File: config.mk
export PLATFORM = ihp-sg13g2
export DESIGN_NAME = branch_predict_resolver
export DESIGN_NICKNAME = d
export VERILOG_FILES = /design/src/rtl/branch_predict_resolver.sv
export SDC_FILE = /design/constraint.sdc
export NUM_CORES = 1
export LEC_CHECK = 0
export BUFFER_PORTS_ARGS = -buffer_cell sg13g2_buf_2
export CAP_MARGIN = 20
export CORE_MARGIN = 20
export CORE_UTILIZATION = 62
export CTS_CLUSTER_DIAMETER = 30
export DETAILED_ROUTE_END_ITERATION = 10
export PLACE_DENSITY_LB_ADDON = 0.08
export SLEW_MARGIN = 20
export SYNTH_ARGS = -nofsm -noshare
export SYNTH_HDL_FRONTEND = slang
export SYNTH_SLANG_ARGS = --single-unit
File: constraint.sdc
create_clock -name clk -period 6.5 [get_ports clk]
set_clock_uncertainty 0.15 [all_clocks]
set_input_delay 0 -clock clk [delete_from_list [all_inputs] [get_ports clk]]
set_output_delay 0 -clock clk [all_outputs]
set_load 0.02 [all_outputs]
File: src/rtl/branch_predict_resolver.sv
`default_nettype none
// ============================================================================
// Module   : branch_predict_resolver
// Purpose  : Resolves MIPS conditional branches in the execute stage, predicts
//            fetch-stage direction from a table of 2-bit saturating counters,
//            flags mispredictions one cycle later and keeps saturating
//            branch / mispredict statistics.
// Ports    : clk, rst (async, active-high)
//            fetch_pc -> predict_taken            (fetch-side lookup)
//            resolve_valid, resolve_pc, branch,
//            zero, sign, resolve_predicted -> branch_taken (execute side)
//            mispredict, mispredict_taken         (registered flush request)
//            stats_clear -> branch_count, mispredict_count
// Revision : 1.0  initial release
// ============================================================================
module branch_predict_resolver #(
  parameter int         INDEX_BITS   = 6,
  parameter int         CNT_WIDTH    = 16,
  parameter logic [1:0] COUNTER_INIT = 2'b01
) (
  input  logic                 clk,
  input  logic                 rst,
  input  logic [31:0]          fetch_pc,
  output logic                 predict_taken,
  input  logic                 resolve_valid,
  input  logic [31:0]          resolve_pc,
  input  logic [2:0]           branch,
  input  logic                 zero,
  input  logic                 sign,
  input  logic                 resolve_predicted,
  output logic                 branch_taken,
  output logic                 mispredict,
  output logic                 mispredict_taken,
  input  logic                 stats_clear,
  output logic [CNT_WIDTH-1:0] branch_count,
  output logic [CNT_WIDTH-1:0] mispredict_count
);

  localparam int                 c_ENTRIES = 1 << INDEX_BITS;
  localparam logic [CNT_WIDTH-1:0] c_CNT_MAX = {CNT_WIDTH{1'b1}};

  logic [INDEX_BITS-1:0] w_fetch_idx;
  logic [INDEX_BITS-1:0] w_update_idx;
  logic                  w_cond_true;
  logic                  w_cond;
  logic                  w_mismatch;
  logic [c_ENTRIES-1:0]  w_pred_bits;

  assign w_fetch_idx  = fetch_pc[INDEX_BITS+1:2];
  assign w_update_idx = resolve_pc[INDEX_BITS+1:2];

  // PC bits outside the index field are deliberately ignored (no tags).
  logic w_unused_pc_bits;
  assign w_unused_pc_bits = &{1'b0, fetch_pc[31:INDEX_BITS+2], fetch_pc[1:0],
                              resolve_pc[31:INDEX_BITS+2], resolve_pc[1:0]};

  // Branch condition evaluation; codes 0 and 7 fall into the default.
  always_comb begin
    w_cond_true = 1'b0;
    case (branch)
      3'd1:    w_cond_true = zero;            // beq
      3'd2:    w_cond_true = ~zero;           // bne
      3'd3:    w_cond_true = ~sign;           // bgez
      3'd4:    w_cond_true = ~sign & ~zero;   // bgtz
      3'd5:    w_cond_true = sign | zero;     // blez
      3'd6:    w_cond_true = sign;            // bltz
      default: w_cond_true = 1'b0;
    endcase
  end

  assign branch_taken = resolve_valid & w_cond_true;
  assign w_cond       = resolve_valid & (branch != 3'd0) & (branch != 3'd7);
  assign w_mismatch   = branch_taken != resolve_predicted;

  // One 2-bit saturating counter per entry. Each entry owns its register so
  // the prediction read below sees only the pre-edge value (no bypass).
  generate
    for (genvar g = 0; g < c_ENTRIES; g++) begin : g_bht
      logic [1:0] r_cnt;

      always_ff @(posedge clk or posedge rst) begin
        if (rst) begin
          r_cnt <= COUNTER_INIT;
        end else if (w_cond && (w_update_idx == INDEX_BITS'(g))) begin
          if (branch_taken) begin
            if (r_cnt != 2'b11) r_cnt <= r_cnt + 2'd1;
          end else begin
            if (r_cnt != 2'b00) r_cnt <= r_cnt - 2'd1;
          end
        end
      end

      assign w_pred_bits[g] = r_cnt[1];
    end
  endgenerate

  assign predict_taken = w_pred_bits[w_fetch_idx];

  // Flush request: one-cycle pulse; the direction is kept until the next
  // misprediction so the redirect logic can read it late if needed.
  always_ff @(posedge clk or posedge rst) begin
    if (rst) begin
      mispredict       <= 1'b0;
      mispredict_taken <= 1'b0;
    end else begin
      mispredict <= w_cond & w_mismatch;
      if (w_cond && w_mismatch) mispredict_taken <= branch_taken;
    end
  end

  // Statistics: clear has priority over counting; both saturate at all-ones.
  always_ff @(posedge clk or posedge rst) begin
    if (rst) begin
      branch_count     <= '0;
      mispredict_count <= '0;
    end else if (stats_clear) begin
      branch_count     <= '0;
      mispredict_count <= '0;
    end else begin
      if (w_cond && (branch_count != c_CNT_MAX))
        branch_count <= branch_count + 1'b1;
      if (w_cond && w_mismatch && (mispredict_count != c_CNT_MAX))
        mispredict_count <= mispredict_count + 1'b1;
    end
  end

endmodule
`default_nettype wire

==> results.md, run 1 <==
* TritonCTS buffer count at 49
* Core area at between 20000 and 30000 µm²
* # diodes at 0
* Initial DRC Count at 384
* Power density cells at 132.2 nW/µm²
* Rows at 43
* Worst-path cell with the longest stage delay: nand4_1
* RSZ-0062 raised after global routing: false
* Maximum vdd drop at 4971 µV
* Minimum clock period at 2.136 ns
* Critical-path cell list: dlygate4sd3_1 -> buf_2 -> nor2b_1 -> a22oi_1 -> nand4_1 -> inv_4 -> buf_1 -> buf_1 -> buf_1 -> buf_1 -> buf_2
* Cell Area, Synth at approximately 17000 µm²
* Synth Instances at 1114
* Max-fanout violation count at 1
* Tot GR Track Use at 0.09832
* Hold crit path type: in -> reg
* Hold_sp: branch[1]
* IO buf count at 57
* Sw Ratio at 0.1722
* Worst slew pin tran at 0.4478 ns
* Routed WL per cell at 25.17 µm
* Vias at 8213
* Vias in the first global route at 7972
* CTS tree: built
* Worst Path Arrival at 1.99 ns
* Combinational share of power at 0.058
* Chip Width at 207.2 µm
* Distinct cells, synth at 36
* Clock Latency Late Sink at 0.37 ns
* Final cell count without fillers at 1255
* Total grt overflow at 0
* Fillers at between 1k and 1.5k
* Final setup TNS at 0 ns
* Clock sink count at 162
* Fin. max-slew vios at 0
* H-tree levels at 5
* CP Data Required Time at 6.35 ns
* Share of power burned in registers at 0.526
* Post-layout net count at 1329
* LEAKAGE at 602.7 nW
* DRT Pass-1 Iters at 4
* # setup viols final at 0
* Internal power at 2.123 mW
* Cell mode on critical path: buf_1
* Outcome: finished with violations
* Post-synthesis average cell area at 15.57 µm²
* Pin count of the biggest net entering global routing at 17
* Slew HR at 0.8214
* Number of max-cap violations at 0
* Die area at 42950 µm²
* Post-synthesis xor/xnor area fraction at 0.01172
* CTS Buffer Depth at 3
* Die Height at 207.2 µm
* R2r startpoint: mispredict_count[0]$_DFFE_PP0P_
* Placed cell count at 1184
* Final WL at 31590 µm
* Clock power share at 0.416
* CP Launch Point: branch[0]
* Post-cts sizing count at 0
* Share of cells above drive strength 1 at 0.1147
* Pre-CTS setup slack at 4.347 ns
* Final period util at 0.3286
* WS Path Type: in -> out
* Mux cell area share after synthesis at 0.05504
* Final hold viol count at 0
* CTS root buf: buf_8
* Post-synthesis sequential area ratio at 0.4577
* Tap cells at 0
* DRC at 0
* Fmax at about 470 MHz
* Critical path capture point type: primary output
* Compound-gate portion of the synthesized area at 0.2015
* Final worst slack at 4.364 ns
* Initial Util at 0.6387
* Hold Slack at 0.06895 ns
* Routability congestion estimate at 0.5380
* Synth warn at 1
* HPWL Detailed at ~23000 µm
* Syn Nets at around 1.2k
* Crit Path Max Fanout at 7
* Post-synthesis simple-gate area fraction at 0.2019
* Area Overhead vs Synth at 11.88%
* I/O pins at 110
* Largest family of logic cells by synthesized area: simple AND/OR/NAND/NOR gates
* First-pass GRT wire length at 50000 µm
* Yosys reg bits at 162
* Vias per Instance at about 6.5
* Failing checks: fanout limit
* Critical Path Max Stage Delay at roughly 0.41 ns
* Crit path launch type: primary input
* Clock transition at path regs at ~0.03 ns
* DRT antenna net count at 0
* Initial antenna violation count at 0
* Psw at around 440 µW
-- layout make-up --
class	count	area, µm²	share of cell area
clock inverter	2	10.89	0.0005612
inverter	51	312.1	0.01609
clock buffer	49	1504	0.07753
timing repair buffer	165	1482	0.07641
sequential	162	7936	0.4091
multi-input combinational	826	8154	0.4203
-- state kept, by name (all words and copies together) (netlist names) --
name / cells
branch_count: 16
mispredict_taken: 1
mispredict_count: 16
g_bht.r_cnt: 128
mispredict: 1
-- path summary, 6_finish.rpt --
| kind | cells past startpoint | slack, ns | endpoint |
|---|---|---|---|
| max | 11 | 4.36 | branch_taken |
| min | 6 | 0.07 | mispredict_count[11]$_DFFE_PP0P_ |
| max reg2reg | 6 | 4.94 | mispredict_count[15]$_DFFE_PP0P_ |
| min reg2reg | 1 | 0.13 | g_bht[62].r_cnt[1]$_DFFE_PP0P_ |
| max in group asynchronous | 7 | 5.01 | g_bht[15].r_cnt[1]$_DFFE_PP0P_ |
| min in group asynchronous | 3 | 0.11 | g_bht[44].r_cnt[0]$_DFFE_PP1P_ |
-- cells by family (layout without fill, tap and decap cells) --
kind of cell,count (synthesis),after routing
AND/OR/NAND/NOR,402,402
buffers and inverters,126,267
multiplexers,36,36
XOR/XNOR,14,14
flip-flops,162,162
AO/OA/AOI/OAI,374,374
-- power by group through the flow --
stage	registers, mW	clock network [mW]	logic, mW
global route	1.35	1.12	0.164
global placement	1.36	0	0.139
finish	1.35	1.07	0.150
detailed placement	1.36	0	0.142
CTS	1.35	1.07	0.150
floorplan	1.37	0	0.117
-- worst max-delay path: cells and delay by family --
| family | cells | cell delay, ns |
|---|---|---|
| buffers and inverters | 8 | 1.42 |
| AO/OA/AOI/OAI | 1 | 0.09 |
| AND/OR/NAND/NOR | 2 | 0.48 |
-- per-layer routing --
layer	share of wire	wire length, µm	GRT usage	up-vias
Metal1	-	-	-	4323
Metal2	0.53	16650	0.2460	3718
Metal3	0.44	13970	0.1563	169
Metal4	0.031	971	0.0008353	3
Metal5	0.000095	3	0	-
-- synthesized netlist by cell type --
master / count / area share
nor2_1: 95 / 0.040
xor2_1: 9 / 0.0075
o21ai_1: 237 / 0.12
a21oi_1: 115 / 0.060
xnor2_1: 5 / 0.0042
or2_1: 13 / 0.0068
inv_1: 49 / 0.015
nand3b_1: 3 / 0.0022
dfrbpq_1: 162 / 0.46
mux2_1: 20 / 0.021
or4_1: 5 / 0.0042
nor3_1: 11 / 0.0058
mux4_1: 15 / 0.033
and2_1: 19 / 0.0099
buf_8: 13 / 0.018
nor4_2: 2 / 0.0025
nand4_1: 16 / 0.010
nor2b_1: 20 / 0.010
mux2_2: 1 / 0.0012
and3_1: 5 / 0.0037
inv_4: 1 / 0.00063
buf_16: 2 / 0.0052
nand2b_1: 11 / 0.0058
or3_2: 4 / 0.0033
nand2_1: 100 / 0.042
a221oi_1: 16 / 0.013
buf_4: 8 / 0.0067
a21o_1: 2 / 0.0015
inv_16: 1 / 0.0020
a22oi_1: 4 / 0.0025
nor2_2: 29 / 0.018
buf_1: 26 / 0.011
and4_1: 3 / 0.0025
buf_2: 26 / 0.014
nor4_1: 4 / 0.0025
nand3_1: 62 / 0.032
-- timing repair --
item	4_1_cts	5_1_grt
setup buffers	0	0
hold buffers	20	0
hold endpoints to repair	82	0
-- layout by cell type (no fill, tap or decap), types with 4 or more instances in the layout --
cell type | Yosys | layout
a221oi_1 | 16 | 16
or4_1 | 5 | 5
xor2_1 | 9 | 9
nand3_1 | 62 | 62
or2_1 | 13 | 13
nand2b_1 | 11 | 11
buf_1 | 26 | 88
nor4_1 | 4 | 4
nand4_1 | 16 | 16
nor3_1 | 11 | 11
dlygate4sd3_1 | 0 | 20
buf_8 | 13 | 33
nor2_1 | 95 | 95
nand2_1 | 100 | 100
xnor2_1 | 5 | 5
nor2b_1 | 20 | 20
a22oi_1 | 4 | 4
dfrbpq_1 | 162 | 162
buf_16 | 2 | 16
inv_1 | 49 | 51
and3_1 | 5 | 5
or3_2 | 4 | 4
mux4_1 | 15 | 15
o21ai_1 | 237 | 237
and2_1 | 19 | 19
nor2_2 | 29 | 29
mux2_1 | 20 | 20
buf_2 | 26 | 57
a21oi_1 | 115 | 115
-- metrics by stage --
step | area (µm²) | util | power (mW)
after detailed placement | 17560 | 0.6467 | 1.501
after floorplan | 17340 | - | 1.484
after global placement | 17560 | 0.6467 | 1.498
after global routing | 19400 | 0.7145 | 2.637
final | 19400 | 0.7145 | 2.565
after CTS | 19400 | 0.7145 | 2.569
(Power assumes the default switching activity.)
==> run 2: changes to the inputs <==
--- a/config.mk
+++ b/config.mk
@@ -8,7 +8,7 @@
 export BUFFER_PORTS_ARGS = -buffer_cell sg13g2_buf_2
 export CAP_MARGIN = 20
 export CORE_MARGIN = 20
-export CORE_UTILIZATION = 62
+export CORE_UTILIZATION = 60
 export CTS_CLUSTER_DIAMETER = 30
 export DETAILED_ROUTE_END_ITERATION = 10
 export PLACE_DENSITY_LB_ADDON = 0.08
==> constraint.sdc (replaced) <==
create_clock -name clk -period 2.13 [get_ports clk]
set_clock_uncertainty 0.15 [all_clocks]
set_input_delay 0 -clock clk [delete_from_list [all_inputs] [get_ports clk]]
set_output_delay 0 -clock clk [all_outputs]
set_load 0.02 [all_outputs]
==> results.md, run 2 (synthesis gave the netlist of run 1 again) <==
* Outcome: finished with violations
* Failing checks: fanout limit
* Die Height at 210 µm (+1.3%)
* Routed WL per cell at 25.28 µm (+0.44%)
* Crit-path leading delay family: buffers and inverters
* IO buf count at 57 (unchanged)
* Minimum clock period at around 2.0 ns
* Clock sink count at 162 (unchanged)
* CTS tree: built
* Power density cells at 400.5 nW/µm² (+200%)
* CTS Buffer Depth at 3 (unchanged)
* Vias at 8277 (+0.78%)
* Chip Width at 210 µm (+1.3%)
* Fin. max-slew vios at 0 (unchanged)
* Tap cells at 0 (unchanged)
* Largest regs: g_bht.r_cnt: 128 flops, branch_count: 16 flops, mispredict_count: 16 flops
* Commonest non-fill, non-tap cell in the layout: o21ai_1
* Flip-flop count of the largest register after layout at 128 (unchanged)
* Routability congestion estimate at 0.5276 (-1.9%)
* Worst-path cell with the longest stage delay: dlygate4sd3_1
* Vias in the first global route at 7965 (-0.088%)
* Final hold viol count at 0 (unchanged)
* Crit Path Max Fanout at 8 (+1)
* Max-fanout violation count at 1 (unchanged)
* First-pass GRT wire length at 50570 µm (+1.1%)
* Number of max-cap violations at 0 (unchanged)
* Worst Path Arrival at 2.15 ns (+0.16 ns)
* Biggest register: g_bht.r_cnt
* Power, Total at 7.801 mW (+200%)
* # setup viols final at 0 (unchanged)
* H-tree levels at 5 (unchanged)
* HPWL Detailed at 23450 µm (+2.0%)
* WP buf/inv at 6 (-2)
* Reg2reg setup slack at 0.53 ns (-4.41 ns)
* Die area at 44100 µm² (+2.7%)
* Critical Path Max Stage Delay at 0.53 ns (+0.12 ns)
* Placed Area at 17640 µm² (+0.44%)
* I/O pins at 110 (unchanged)
* Post-route cell area at 19480 µm² (+0.40%)
* Clock transition at path regs at 0.03 ns (about the same)
* Rows at 44 (+2.3%)
* DRT antenna net count at 0 (unchanged)
* Initial Util at 0.6153 (-0.02336)
* Core area at 28180 µm² (+3.8%)
* Vias per Instance at 6.564 (+0.30%)
* Post-layout net count at 1335 (+0.45%)
* Final setup TNS at 0 ns (unchanged)
* Commonest non-fill, non-tap cells in the layout: o21ai_1, dfrbpq_1, a21oi_1
* Clock Latency Late Sink at 0.38 ns (about the same)
* Critical path capture point type: register
* Fmax at 488.3 MHz
* Worst slew pin tran at 0.3924 ns (-0.05542 ns)
* Post-cts sizing count at 0 (unchanged)
* Area Overhead vs Synth at 12.33%
* CP Data Required Time at 2.23 ns (-4.12 ns)
* Final period util at 0.9615
* Initial antenna violation count at 0 (unchanged)
* Initial DRC Count at 389 (+1.3%)
* # diodes at 0 (unchanged)
* CTS root buf: buf_8
* Pin count of the biggest net entering global routing at 17 (unchanged)
* Slew HR at 0.8435 (+0.02210)
* Tot GR Track Use at 0.09564 (-0.002680)
* Share of cells above drive strength 1 at 0.1205 (+0.005798)
* Critical-path cell list: dlygate4sd3_1 -> buf_2 -> nand2_1 -> dlygate4sd3_1 -> mux2_2 -> dlygate4sd3_1 -> inv_16 -> buf_1 -> nand4_1 -> mux2_1
* Maximum vdd drop at 6255 µV (+26%)
* TritonCTS buffer count at 49 (unchanged)
* WS Path Type: in -> reg
* Crit path launch type: primary input
* DRC at 0 (unchanged)
* Hold crit path type: in -> reg
* RSZ-0062 raised after global routing: false
* LEAKAGE at 668.3 nW (+11%)
* Total grt overflow at 0 (unchanged)
* DRT Pass-1 Iters at 5 (+1)
* Final WL at 31880 µm (+0.92%)
* Cell mode on critical path: dlygate4sd3_1
[run 2: final timing paths]
check	start	endpoint	depth (start not counted)
min in group asynchronous	rst	g_bht[33].r_cnt[1]$_DFFE_PP0P_	3
worst max register to register	mispredict_count[0]$_DFFE_PP0P_	mispredict_count[11]$_DFFE_PP0P_	7
worst min-delay path	branch[0]	mispredict_taken$_DFFE_PP0P_	5
max in group asynchronous	rst	branch_count[2]$_DFFE_PP0P_	6
worst min register to register	g_bht[58].r_cnt[0]$_DFFE_PP1P_	g_bht[58].r_cnt[1]$_DFFE_PP0P_	1
worst max-delay path	resolve_predicted	mispredict_count[13]$_DFFE_PP0P_	10
[run 2: worst reg2reg max path, delay by kind of cell, from the launching register on]
family / cells / stage delay (ns)
AOI/OAI and AO/OA: 1 / 0.05
and+or+nand+nor: 5 / 0.86
buffers and inverters: 1 / 0.16
DFF: 1 / 0.25
[run 2: what timing repair did]
item | 4_1_cts | 5_1_grt
setup endpoints to repair | 0 | 0
hold endpoints to repair | 84 | 0
hold buffers | 20 | 0
setup buffers | 0 | 0
[run 2: through the flow]
stage,worst slack (ns),cells,hold slack (ns),util
6_report,0.08200,1261,0.04942,0.6912
5_1_grt,0.02823,1261,0.06646,0.6912
4_1_cts,0.1447,1261,0.04104,0.6912
3_5_place_dp,0.3620,1190,0.005381,0.6258
3_3_place_gp,0.3699,1190,0.0005696,0.6258
2_1_floorplan,0.3678,1114,-0.08110,-
[run 2: final cells by class]
class / count / area (µm²)
Clock buffer: 49 / 1504
Clock inverter: 2 / 10.89
Fill cell: 1335 / 8704
Inverter: 51 / 313.9
Multi-Input combinational cell: 826 / 8154
Sequential cell: 162 / 7936
Timing Repair Buffer: 171 / 1559
[run 2: power breakdown]
group,switching (mW),internal (mW)
registers,0.0552,4.07
logic,0.272,0.188
clock network,0.992,2.23
total,1.32,6.48
[run 2: metal layers]
layer / routed length (µm) / vias up / global-route usage
Metal3: 14030 / 196 / 0.1509
Metal5: 4 / - / 0
Metal1: - / 4343 / -
Metal4: 1078 / 2 / 0
Metal2: 16760 / 3736 / 0.2415
==> run 3: changes to the inputs <==
==> constraint.sdc (replaced) <==
create_clock -name clk -period 2.07 [get_ports clk]
set_clock_uncertainty 0.15 [all_clocks]
set_input_delay 0 -clock clk [delete_from_list [all_inputs] [get_ports clk]]
set_output_delay 0 -clock clk [all_outputs]
set_load 0.02 [all_outputs]
==> results.md, run 3 (synthesis gave the netlist of run 1 again) <==
* Area Overhead vs Synth at 12.17%
* Initial Util at 0.6153 (unchanged)
* Placed Area at 17660 µm² (+0.12%)
* Commonest non-fill, non-tap cell in the layout: o21ai_1
* DRC at 0 (unchanged)
* Fmax at 547.8 MHz
* Biggest register: g_bht.r_cnt
* CTS root buf: buf_8
* CP Launch Point: resolve_valid
* Routed WL per cell at 25.50 µm (+0.87%)
* Total grt overflow at 0 (unchanged)
* Routability congestion estimate at 0.5264 (-0.23%)
* Initial DRC Count at 450 (+16%)
* Number of max-cap violations at 0 (unchanged)
* Crit path launch type: primary input
* Die area at 44100 µm² (unchanged)
* WS Path Type: in -> reg
* Outcome: finished with violations
* Power, Total at 8.045 mW (+3.1%)
* # diodes at 0 (unchanged)
* Final period util at 0.8819
* Worst hold path depth at 6 (+1)
* Worst slew pin tran at 0.4805 ns (+0.08811 ns)
* Crit Path Max Fanout at 8 (unchanged)
* Post-cts sizing count at 0 (unchanged)
* Setup Fix Bufs, Post-CTS at 0 (unchanged)
* CP Data Required Time at 2.17 ns (-0.06 ns)
* Commonest non-fill, non-tap cells in the layout: o21ai_1, dfrbpq_1, a21oi_1
* Rows at 44 (unchanged)
* Reg2Reg Depth at 6 (-1)
* Chip Width at 210 µm (unchanged)
* Pin count of the biggest net entering global routing at 17 (unchanged)
* Vias per Instance at 6.591 (+0.42%)
* First-pass GRT wire length at 51390 µm (+1.6%)
* Final WL at 32080 µm (+0.63%)
* Vias in the first global route at 8048 (+1.0%)
* Failing checks: fanout limit
* Share of cells above drive strength 1 at 0.1240 (+0.003467)
* CTS Buffer Depth at 3 (unchanged)
* Vias at 8292 (+0.18%)
* Hold crit path type: in -> reg
* LEAKAGE at 673.5 nW (+0.77%)
* Worst Path Arrival at 1.93 ns (-0.22 ns)
* Die Height at 210 µm (unchanged)
* H-tree levels at 5 (unchanged)
* Clock sink count at 162 (unchanged)
* Flip-flop count of the largest register after layout at 128 (unchanged)
* HPWL Detailed at 23530 µm (+0.31%)
* RSZ-0062 raised after global routing: false
* Hold Buf Count CTS at 17 (-15%)
* Clock Latency Late Sink at 0.38 ns (about the same)
* # setup viols final at 0 (unchanged)
* Fillers at 1336 (+0.075%)
* Initial antenna violation count at 0 (unchanged)
* Final setup TNS at 0 ns (unchanged)
* Post-layout net count at 1332 (-0.22%)
* Final hold viol count at 0 (unchanged)
* CTS tree: built
* TritonCTS buffer count at 49 (unchanged)
* IO buf count at 57 (unchanged)
* I/O pins at 110 (unchanged)
* Slew HR at 0.8084 (-0.03514)
* Tap cells at 0 (unchanged)
* Final Util at 0.6902 (-0.0009660)
* R2r startpoint: mispredict_count[0]$_DFFE_PP0P_
* Power density cells at 413.6 nW/µm² (+3.3%)
* DRT antenna net count at 0 (unchanged)
* Post-route cell area at 19450 µm² (-0.14%)
* Max-fanout violation count at 1 (unchanged)
* Minimum clock period at 1.826 ns
* Core area at 28180 µm² (unchanged)
* Largest regs: g_bht.r_cnt: 128 flops, branch_count: 16 flops, mispredict_count: 16 flops
* Hold_sp: branch[0]
* Fin. max-slew vios at 0 (unchanged)
* Clock transition at path regs at 0.03 ns (about the same)
* Tot GR Track Use at 0.09682 (+0.001183)
* Maximum vdd drop at 9665 µV (+55%)
* Critical path capture point type: register
* DRT Pass-1 Iters at 4 (-1)
-- run 3: cell count changes in the layout (fill, tap and decap cells not counted), sizes merged --
cell         change
dlygate4sd3      -3
-- run 3: per-layer routing --
layer,wire length [µm],global-route usage,vias up
Metal1,-,-,4340
Metal2,17180,0.2460,3783
Metal3,14230,0.1514,167
Metal4,667,0.0002004,2
Metal5,5,0,-
-- run 3: power breakdown --
| group | internal [mW] | total, mW | switching, mW |
|---|---|---|---|
| sequential | 4.18 | 4.24 | 0.0562 |
| combinational | 0.193 | 0.477 | 0.283 |
| clock | 2.29 | 3.33 | 1.04 |
| total | 6.67 | 8.05 | 1.38 |
-- run 3: final cells by class --
type | count | area, µm² | area share
inverter | 51 | 313.9 | 0.01614
sequential | 162 | 7936 | 0.4080
timing repair buffer | 168 | 1531 | 0.07873
multi-input combinational | 826 | 8154 | 0.4192
clock inverter | 2 | 10.89 | 0.0005597
clock buffer | 49 | 1504 | 0.07733
-- run 3: metrics by stage --
stage               std cells  hold slack, ns  setup WS, ns
floorplan                1114        -0.08110        0.3078
global placement         1190       -0.001166        0.3129
detailed placement       1190       -0.002066        0.3043
CTS                      1258         0.03768        0.2404
global route             1258         0.05759        0.1588
finish                   1258         0.04942        0.2445
-- run 3: final timing paths --
path                                                          to  slack [ns]
worst max register to register  mispredict_count[15]$_DFFE_PP0P_        0.52
worst max-delay path            mispredict_count[13]$_DFFE_PP0P_        0.24
worst min-delay path            mispredict_count[12]$_DFFE_PP0P_        0.05
max in group asynchronous        mispredict_count[7]$_DFFE_PP0P_        0.94
worst min register to register    g_bht[53].r_cnt[1]$_DFFE_PP0P_        0.13
min in group asynchronous          g_bht[5].r_cnt[1]$_DFFE_PP0P_        0.14
-- run 3: critical path, cell delays in order --
cell	delay (ns)
dlygate4sd3_1	0.36
buf_2	0.12
and3_1	0.14
nand2_1	0.06
mux2_2	0.19
dlygate4sd3_1	0.52
inv_16	0.04
buf_1	0.16
nand4_1	0.17
mux2_1	0.17
